$ cat src/rtl/vc_test_rand_delay_source.sv
// Test source: streams a preloaded message memory onto a val/rdy interface,
// inserting a pseudo-random number of idle cycles (0..p_max_delay) before
// each message. Message order is fixed; timing is deterministic per seed.
//
// state | meaning
// IDLE  | just out of reset; next cycle draws the first delay
// DELAY | counting down idle cycles before the next message
// SEND  | val high, holding m[index] until rdy
// DONE  | all messages accepted; terminal until reset
module vc_test_rand_delay_source #(
   parameter int          p_msg_nbits = 1,
   parameter int          p_num_msgs  = 1024,
   parameter int          p_max_delay = 0,
   parameter logic [31:0] p_seed      = 32'hb9b9_b9b9
) (
   input  logic                   clk,
   input  logic                   reset,
   output logic                   val,
   input  logic                   rdy,
   output logic [p_msg_nbits-1:0] msg,
   output logic                   done
);

   localparam int IW = (p_num_msgs < 2) ? 1 : $clog2(p_num_msgs);
   localparam int CW = (p_max_delay < 1) ? 1 : $clog2(p_max_delay + 1);
   localparam logic [IW-1:0] LAST_IDX = IW'(p_num_msgs - 1);

   typedef enum logic [1:0] {IDLE, DELAY, SEND, DONE} state_t;

   // Loaded hierarchically by the harness; never written here so it
   // survives reset and the stream replays identically.
   logic [p_msg_nbits-1:0] m [p_num_msgs-1:0];

   state_t        state_q;
   logic [IW-1:0] index_q;
   logic [31:0]   lfsr_q;
   logic [CW-1:0] cnt_q;

   logic [31:0]   lfsr_d;
   logic [31:0]   draw_d;

   // Next LFSR value and the delay drawn from the current LFSR value.
   always_comb begin
      lfsr_d = {lfsr_q[30:0], lfsr_q[31] ^ lfsr_q[21] ^ lfsr_q[1] ^ lfsr_q[0]};
      draw_d = 32'd0;
      if (p_max_delay != 0)
         draw_d = 32'(lfsr_q[15:0]) % 32'(p_max_delay + 1);
   end

   // Sequencing FSM; the LFSR only advances when a delay is drawn.
   always_ff @(posedge clk) begin
      if (reset) begin
         state_q <= IDLE;
         index_q <= '0;
         lfsr_q  <= p_seed;
         cnt_q   <= '0;
      end else begin
         case (state_q)
            IDLE: begin
               lfsr_q <= lfsr_d;
               if (draw_d == 32'd0) begin
                  state_q <= SEND;
               end else begin
                  state_q <= DELAY;
                  cnt_q   <= CW'(draw_d - 32'd1);
               end
            end
            DELAY: begin
               if (cnt_q == '0) state_q <= SEND;
               else             cnt_q   <= cnt_q - 1'b1;
            end
            SEND: begin
               if (rdy) begin
                  if (index_q == LAST_IDX) begin
                     state_q <= DONE;
                  end else begin
                     index_q <= index_q + 1'b1;
                     lfsr_q  <= lfsr_d;
                     if (draw_d != 32'd0) begin
                        state_q <= DELAY;
                        cnt_q   <= CW'(draw_d - 32'd1);
                     end
                  end
               end
            end
            DONE: state_q <= DONE;
            default: state_q <= IDLE;
         endcase
      end
   end

   // Outputs decode straight from registered state, never from rdy.
   always_comb begin
      val  = (state_q == SEND);
      done = (state_q == DONE);
      msg  = m[index_q];
   end

   // Interface sanity checks while out of reset.
   a_val_known: assert property (@(posedge clk) disable iff (reset) !$isunknown(val));
   a_rdy_known: assert property (@(posedge clk) disable iff (reset) val |-> !$isunknown(rdy));

endmodule

$ cat config.mk
export PLATFORM = asap7
export DESIGN_NAME = vc_test_rand_delay_source
export DESIGN_NICKNAME = d
export VERILOG_FILES = /design/src/rtl/vc_test_rand_delay_source.sv
export SDC_FILE = /design/constraint.sdc
export NUM_CORES = 1
export LEC_CHECK = 0
export ABC_AREA = 0
export BUFFER_PORTS_ARGS = -buffer_cell BUFx4_ASAP7_75t_R
export CORE_MARGIN = 1
export CORE_UTILIZATION = 50
export CORNER = WC
export CTS_BUF_LIST = BUFx8_ASAP7_75t_R
export CTS_CLUSTER_SIZE = 8
export DETAILED_ROUTE_END_ITERATION = 7
export GPL_ROUTABILITY_DRIVEN = 0
export GPL_TIMING_DRIVEN = 1
export PLACE_DENSITY_LB_ADDON = 0.12
export SYNTH_ARGS = -nofsm -noshare
export SYNTH_HDL_FRONTEND = slang
export SYNTH_SLANG_ARGS = --single-unit
export TNS_END_PERCENT = 50
$ cat constraint.sdc
# times in ps, capacitances in fF
create_clock -name clk -period 350 [get_ports clk]
set_input_delay 52.5 -clock clk [delete_from_list [all_inputs] [get_ports clk]]
set_output_delay 52.5 -clock clk [all_outputs]
set_load 10 [all_outputs]
==> results of run 1 <==
[flip-flops by register name (all words and copies together) (netlist names)]
name and count:
index_q 10, state_q 2
[kinds of logic (layout without fill, tap and decap cells)]
group / after synthesis / after routing / synth area share, %
AOI/OAI and AO/OA: 14 / 14 / 21.03
and+or+nand+nor: 28 / 28 / 30.82
buffers and inverters: 14 / 34 / 9.149
other: 1 / 1 / 0.4815
DFF: 12 / 12 / 38.52
[critical path: cells and delay by family (launching register included)]
kind | cells | cell delay (ps)
flops | 1 | 81
compound gates | 1 | 51
simple gates | 3 | 211
[power by group]
group	switching (µW)	internal, µW
Clock	10.6	22.7
Combinational	3.32	2.15
Sequential	0.335	32.6
[cells in the final DEF (no fill, tap or decap), drive strengths merged, types with 2 or more instances in the layout]
cell and n:
NOR3 2, OAI21 3, OA21 3, AOI21 2, AO31 2, NOR2 3, OR3 5, OR4 6
AND3 8, DFFHQN 12, INV 11, AOI211 2, BUF 23
[layer usage]
layer / vias to the layer above / routed length (µm)
M1: 282 / -
M2: 355 / 67
M3: 29 / 61
M4: 8 / 14
M5: 0 / 6
M6: 0 / 0
M7: - / 0
[layout make-up]
| class | count | area (µm²) | area share, % |
|---|---|---|---|
| Clock buffer | 3 | 0.5249 | 4.478 |
| Inverter | 11 | 0.4957 | 4.229 |
| Multi-Input combinational cell | 42 | 4.709 | 40.17 |
| Sequential cell | 12 | 3.499 | 29.85 |
| Tap cell | 30 | 0.8748 | 7.463 |
| Tie cell | 1 | 0.04374 | 0.3731 |
| Timing Repair Buffer | 20 | 1.575 | 13.43 |
[worst max-delay path by stage]
stage / from / endpoint / slack (ps) / cells past startpoint
5_1_grt: index_q[0] / index_q[6] / -5 / 4
4_1_cts: index_q[2] / index_q[6] / 6 / 4
6_report: index_q[0] / index_q[8] / 1 / 4
3_3_place_gp: index_q[2] / index_q[6] / 4 / 4
3_5_place_dp: index_q[2] / index_q[6] / 2 / 4
2_1_floorplan: index_q[0] / index_q[8] / -33 / 5
[what timing repair did]
item | CTS | global route
resized for setup | 0 | 0
endpoints found under the setup margin | 0 | 3
setup buffers | 0 | 3
hold buffers | 0 | 0
[through the flow]
stage,power [µW],setup WS (ps),std cells
floorplan,37.97,-33.24,69
global placement,39.03,3.665,113
detailed placement,39.05,1.758,113
CTS,71.84,6.319,116
global route,73.35,-5.488,119
finish,71.80,1.331,119
==> flow_metrics.tcl, run 1 <==
set metrics [dict create \
    ys_top_cells_by_area "DFFHQNx1, AND3x1, OR4x2" \
    drt_iter0_markers 16 \
    placed_area_um2 10.98 \
    fill_cells 95 \
    clock-sinks 12 \
    grt-busiest-layer "M2" \
    yosysTopAreaCellShare_pct 38.52 \
    reg2reg_depth 4 \
    status "completed" \
    slew_violations 0 \
    grt_use_m3_pct 8.955 \
    coreArea_um2 17.06 \
    cts_tree "built" \
    synthFlopType "DFFHQNx1" \
    htreeDepth 1 \
    synth_warnings 2 \
    antennaDiodeCount 0 \
    min_path_cells 2 \
    crit_slowest_cell "OR4x2" \
    cp_max_fo 6 \
    max_stage_delay_ps 86 \
    cap_violations 0 \
    design_area_um2 11.72 \
    root_buffer "BUFx8" \
    postSynth.asyncResetShare_pct 0 \
    dieHeight_um 6.262 \
    ys_ff_latch 12 \
    yosysMostFrequentCell "DFFHQNx1" \
    wire_per_inst_um 1.244 \
    worst_setup_path_start_kind "flip-flop" \
    clk_pin_slew_worst_paths_ps 17 \
    vias 674 \
    r2r_setup_slack_ps 1 \
    power_leakage_uw 0.1426 \
    mappedNetlistArea_um2 9.083 \
    grt.overflow.total 0 \
    final_net_count 94 \
    antenna_left 0 \
    syn_area_per_cell_um2 0.1316 \
    critPathCaptureType "flip-flop" \
    start_util_pct 53.24 \
    firstDrtPassIters 2 \
    worstPathArrival_ps 403 \
    fin_crit_sh_pct 99.62 \
    rows 15 \
    die_area_um2 39.21 \
    fmax_ghz 2.868 \
    setup_viol 0 \
    r2r_start "index_q[0]" \
    final.min_clock_period_ps 348.7 \
    crit_chain "OR4x1, OR4x2, OR3x1, OA211x2" \
    synth_cell_type_count 24 \
    grt_first_pass_wirelength_um 240 \
    drive_above_1_share_pct 40.45 \
    whs_ps 24.68 \
    max-vdd-ir-drop_mv 2.432 \
    finalSetupTns_ps 0 \
    path_class "reg -> reg" \
    drc 0 \
    hold_end "index_q[9]" \
    clk_latency_ps 60 \
    timing.slew.headroom_pct 73.31 \
    routed_via_density 5.664 \
    fin_skew_ps 1.487 \
    hold_violations 0 \
    clockBufferDepth 2 \
    syn_to_final_growth_pct 29.06 \
    min_path_type "in -> reg" \
    drt_wl_total_um 148 \
    grt_setup_unrepaired "true" \
    tightestPinTransition_ps 85.40 \
    numCtsBuffers 3 \
    syn_inst 69 \
    powerDensity_mw_per_mm2 6125 \
    yosysSeqAreaShare_pct 38.52 \
    grt_max_degree 8 \
    grt_pass1_vias 597 \
    finish.utilization_pct 68.72 \
    min_from "reset" \
    dp_hpwl_um 112.9 \
    synthTopCellsByCount "DFFHQNx1, INVx1, AND3x1" \
    syn-num-nets 72 \
    r2r_end "index_q[8]" \
    crit_required_ps 404 \
    grt_usage_pct 5.439 \
    die_w_um 6.262 \
    synth.largest_area_cell "DFFHQNx1" \
    gr-usage-m4_pct 3.360 \
    use_m2_pct 12.06 \
    ioPinCount 6 \
    io_buffers 4 \
]
Power figures use the tool's default switching activity.
==> inputs of run 2 (changes only) <==
--- a/config.mk
+++ b/config.mk
@@ -15,7 +15,7 @@
 export DETAILED_ROUTE_END_ITERATION = 7
 export GPL_ROUTABILITY_DRIVEN = 0
 export GPL_TIMING_DRIVEN = 1
-export PLACE_DENSITY_LB_ADDON = 0.12
+export PLACE_DENSITY = 0.77
 export SYNTH_ARGS = -nofsm -noshare
 export SYNTH_HDL_FRONTEND = slang
 export SYNTH_SLANG_ARGS = --single-unit
==> constraint.sdc (replaced) <==
# times in ps, capacitances in fF
create_clock -name clk -period 430 [get_ports clk]
set_input_delay 64.5 -clock clk [delete_from_list [all_inputs] [get_ports clk]]
set_output_delay 64.5 -clock clk [all_outputs]
set_load 10 [all_outputs]
==> run 2 against run 1 <==
  * Final area down 7.2%
  * Highest routed layer unchanged
  * Critical path type unchanged
  * Die area unchanged
  * Register-to-register slack better by 53 ps
  * Critical endpoint is now index_q[6]
  * Via count down 6.2%
  * First-iteration DRC count down 44%
==> flow_metrics.tcl, run 2 (synthesis gave the netlist of run 1 again) <==
set metrics [dict create \
    final.min_clock_period_ps 375.4 \
    fill_cells 91 \
    min_from "reset" \
    r2r_setup_slack_ps 55 \
    drt_wl_total_um 146 \
    regArea_um2 3.499 \
    switching_power_uw 12.18 \
    multi_input_area_um2 4.709 \
    die_w_um 6.262 \
    hold_end "index_q[9]" \
    cap_violations 0 \
    antenna_left 0 \
    ioPinCount 6 \
    timing.slew.headroom_pct 73.77 \
    drt_iter0_markers 9 \
    clk_latency_ps 60 \
    clock-sinks 12 \
    r2r_end "index_q[6]" \
    power_leakage_uw 0.1244 \
    htreeDepth 1 \
    drc 0 \
    coreArea_um2 17.06 \
    routed_via_density 5.962 \
    grt_first_pass_wirelength_um 255 \
    cp_max_fo 7 \
    drive_above_1_share_pct 30.26 \
    powerDensity_mw_per_mm2 5961 \
    dieHeight_um 6.262 \
    grt_max_degree 8 \
    top_regs "index_q (10), state_q (2)" \
    path_class "reg -> reg" \
    worstPathArrival_ps 415 \
    tightestPinTransition_ps 83.93 \
    fin_skew_ps 1.776 \
    pwr-share-seq_pct 41.4 \
    final_net_count 80 \
    ctsResizeCount 0 \
    rows 15 \
    post-cts-setup-buffer-count 0 \
    grt_pass1_vias 609 \
    r2r_start "index_q[2]" \
    antennaDiodeCount 0 \
    design_area_um2 10.88 \
    grt_setup_unrepaired "false" \
    final_common_cell "DFFHQNx1" \
    power.share.switching_pct 18.79 \
    start_util_pct 53.24 \
    comb_power_share_pct 6.3 \
    wire_per_inst_um 1.377 \
    fmax_ghz 2.664 \
    worst_setup_path_start_kind "flip-flop" \
    clockBufferDepth 2 \
    p_clk_share_pct 52.3 \
    finalSetupTns_ps 0 \
    regMostFlops "index_q" \
    grt_usage_pct 5.579 \
    whs_ps 37.16 \
    dp_hpwl_um 110.4 \
    internal_power_uw 52.53 \
    grt.overflow.total 0 \
    fin_crit_sh_pct 87.31 \
    syn_to_final_growth_pct 19.75 \
    cts_tree "built" \
    max-vdd-ir-drop_mv 2.329 \
    min_path_cells 2 \
    status "completed" \
    io_buffers 4 \
    min_path_type "in -> reg" \
    crit_required_ps 470 \
    reg2reg_depth 4 \
    root_buffer "BUFx8" \
    die_area_um2 39.21 \
    firstDrtPassIters 2 \
    critPathCaptureType "flip-flop" \
    largest_register_ffs 10 \
    setup_viol 0 \
    numCtsBuffers 3 \
    slew_violations 0 \
    vias 632 \
    final_cell_mix "DFFHQNx1, INVx1, AND3x1" \
    hold_violations 0 \
    placed_area_um2 10.18 \
    clk_pin_slew_worst_paths_ps 18 \
    ctsHoldBuffers 0 \
]
==> run 2: cell types whose count changed in the layout (fill, tap and decap cells not counted) <==
cell / change
BUFx2: -14
BUFx8: +1
==> run 2: critical path, stage by stage (launching register included) <==
cell      delay (ps)
DFFHQNx1          96
OR4x1             70
OR4x2             90
OR4x2             78
AOI21x1           20
==> run 2: how the worst max path moves through the flow <==
stage / from / to / slack (ps) / depth (start not counted)
final: index_q[2] / index_q[6] / 55 / 4
after global routing: index_q[2] / index_q[6] / 45 / 4
after CTS: index_q[2] / index_q[6] / 55 / 4
after detailed placement: index_q[2] / index_q[6] / 52 / 4
after global placement: index_q[2] / index_q[6] / 55 / 4
after floorplan: index_q[0] / index_q[8] / 41 / 5
==> run 2: per-stage QoR <==
step                      power (µW)  cells  util [%]  setup slack (ps)
after floorplan                30.93     69         -             41.01
after global placement         31.66    102     59.66             55.11
after detailed placement       31.69    102     59.66             52.18
after CTS                      65.16    106     63.76             55.21
after global routing           66.05    106     63.76             45.00
final                          64.83    106     63.76             54.57
==> run 2: area by class of cell <==
| class | instances | share of cell area [%] |
|---|---|---|
| Clock buffer | 4 | 6.434 |
| Inverter | 11 | 4.558 |
| Multi-Input combinational cell | 42 | 43.30 |
| Sequential cell | 12 | 32.17 |
| Tap cell | 30 | 8.043 |
| Tie cell | 1 | 0.4021 |
| Timing Repair Buffer | 6 | 5.094 |
==> run 2: power groups by stage <==
stage               Combinational (µW)  Clock [µW]  Sequential (µW)
floorplan                         3.25           0             27.7
global placement                  4.08           0             27.6
detailed placement                4.11           0             27.6
CTS                               4.12        34.2             26.8
global route                      4.28        34.9             26.9
finish                            4.10        33.9             26.8
==> run 2: routing by layer <==
metal / routed length, µm / global-route usage, %
M5: 5 / 3.207
M7: 0 / 0
M4: 10 / 2.433
M2: 56 / 11.63
M3: 73 / 10.27
M6: 0 / 0
==> inputs of run 3 (changes only) <==
--- a/config.mk
+++ b/config.mk
@@ -8,15 +8,16 @@
 export ABC_AREA = 0
 export BUFFER_PORTS_ARGS = -buffer_cell BUFx4_ASAP7_75t_R
 export CORE_MARGIN = 1
-export CORE_UTILIZATION = 50
+export CORE_UTILIZATION = 56
 export CORNER = WC
 export CTS_BUF_LIST = BUFx8_ASAP7_75t_R
 export CTS_CLUSTER_SIZE = 8
 export DETAILED_ROUTE_END_ITERATION = 7
 export GPL_ROUTABILITY_DRIVEN = 0
 export GPL_TIMING_DRIVEN = 1
-export PLACE_DENSITY = 0.77
+export PLACE_DENSITY = 0.83
+export REMOVE_ABC_BUFFERS = 1
 export SYNTH_ARGS = -nofsm -noshare
 export SYNTH_HDL_FRONTEND = slang
 export SYNTH_SLANG_ARGS = --single-unit
-export TNS_END_PERCENT = 50
+export TNS_END_PERCENT = 20
==> run 3 against run 2 <==
  * Die area fell by 7.4%
  * Critical path type unchanged
  * Critical path depth did not move
  * Clock power fell by 21%
  * Final area fell by 2.8%
  * Largest cell class unchanged
==> flow_metrics.tcl, run 3 (synthesis gave the netlist of run 1 again) <==
set metrics [dict create \
    io_buffers 4 \
    cap_violations 0 \
    final.min_clock_period_ps 376.2 \
    slew_violations 0 \
    root_buffer "BUFx8" \
    largest_register_ffs 10 \
    die_area_um2 36.32 \
    reg2reg_depth 4 \
    whs_ps 36.63 \
    min_from "reset" \
    coreArea_um2 15.10 \
    clk_pin_slew_worst_paths_ps 17 \
    antenna_left 0 \
    r2r_end "index_q[6]" \
    grt_setup_unrepaired "false" \
    die_w_um 6.027 \
    ioPinCount 6 \
    timing.slew.headroom_pct 71.93 \
    vias 572 \
    wl_m3_um 68 \
    post-cts-setup-buffer-count 0 \
    syn_to_final_growth_pct 16.38 \
    r2r_setup_slack_ps 54 \
    worst_setup_path_start_kind "flip-flop" \
    path_class "reg -> reg" \
    power.share.switching_pct 19.53 \
    worstPathArrival_ps 416 \
    wire_per_inst_um 1.392 \
    final_net_count 79 \
    multi_input_area_um2 4.709 \
    firstDrtPassIters 3 \
    powerDensity_mw_per_mm2 5479 \
    final_cell_mix "DFFHQNx1, INVx1, AND3x1" \
    fmax_ghz 2.658 \
    p_clk_share_pct 46.4 \
    routed_via_density 5.608 \
    dp_hpwl_um 111.5 \
    finalSetupTns_ps 0 \
    dpl_worst_slack_ps 50.56 \
    max-vdd-ir-drop_mv 2.072 \
    final_common_cell "DFFHQNx1" \
    clock-sinks 12 \
    hold_violations 0 \
    setup_viol 0 \
    comb_power_share_pct 7.2 \
    dieHeight_um 6.027 \
    drc 0 \
    grt.overflow.total 0 \
    rows 14 \
    min_path_type "in -> reg" \
    fin_skew_ps 1.396 \
    grt_max_degree 8 \
    tightestPinTransition_ps 89.82 \
    clk_latency_ps 60 \
    fill_cells 90 \
    internal_power_uw 46.48 \
    htreeDepth 1 \
    cp_max_fo 7 \
    regArea_um2 3.499 \
    min_path_cells 2 \
    r2r_start "index_q[2]" \
    critPathCaptureType "flip-flop" \
    m4_length_um 11 \
    wl_m2_um 57 \
    cts_tree "built" \
    pwr-share-seq_pct 46.4 \
    grt_first_pass_wirelength_um 239 \
    fin_crit_sh_pct 87.48 \
    crit_required_ps 470 \
    numCtsBuffers 3 \
    drt_wl_total_um 142 \
    status "completed" \
    clockBufferDepth 2 \
    drive_above_1_share_pct 28.38 \
    drt_iter0_markers 16 \
    ctsResizeCount 0 \
    top_regs "index_q (10), state_q (2)" \
    hold_end "index_q[9]" \
    start_util_pct 60.13 \
    p_total_uw 57.91 \
    finish.utilization_pct 69.98 \
    regMostFlops "index_q" \
    power_leakage_uw 0.1195 \
    ctsHoldBuffers 0 \
    setup_slack_ps 53.84 \
    switching_power_uw 11.31 \
    grt_usage_pct 5.547 \
    antennaDiodeCount 0 \
    grt_pass1_vias 577 \
]
-- run 3: changes by cell type in the layout (fill, tap and decap cells not counted) --
cell,delta
BUFx2,-1
BUFx8,-1
-- run 3: how the worst max path moves through the flow --
stage	start	slack [ps]	cells after the start	end
3_5_place_dp	index_q[2]	51	4	index_q[6]
4_1_cts	index_q[2]	54	4	index_q[6]
3_3_place_gp	index_q[2]	56	4	index_q[6]
2_1_floorplan	index_q[0]	59	4	index_q[6]
6_report	index_q[2]	54	4	index_q[6]
5_1_grt	index_q[2]	46	4	index_q[6]
-- run 3: cell type report --
class | instances | area share [%]
clock buffers | 3 | 4.966
well taps | 28 | 7.724
tie cells | 1 | 0.4138
flip-flops and latches | 12 | 33.10
repair buffers | 5 | 4.552
inverters | 11 | 4.690
multi-input cells | 42 | 44.55
-- run 3: power by group through the flow --
stage                     Clock, µW  Combinational, µW  Sequential [µW]
after detailed placement          0               4.15             27.6
final                          26.9               4.19             26.9
after global placement            0               4.06             27.6
after global routing           27.8               4.35             26.9
after floorplan                   0               2.67             27.7
after CTS                      27.0               4.20             26.9
-- run 3: critical path, cell delays in order, from the launching register on --
cell	delay (ps)
DFFHQNx1	96
OR4x1	69
OR4x2	91
OR4x2	79
AOI21x1	20
-- run 3: through the flow --
stage / cells / area [µm²]
6_report: 102 / 10.57
3_5_place_dp: 99 / 10.05
4_1_cts: 102 / 10.57
2_1_floorplan: 66 / 8.748
5_1_grt: 102 / 10.57
3_3_place_gp: 99 / 10.05
-- run 3: layer usage --
metal / vias up / global-route usage (%) / part of all wire, %
M7: - / 0 / 0
M6: 0 / 0 / 0
M5: 0 / 2.945 / 3.5
M4: 6 / 2.625 / 7.7
M3: 22 / 10.51 / 48
M2: 292 / 11.19 / 40
M1: 252 / - / -
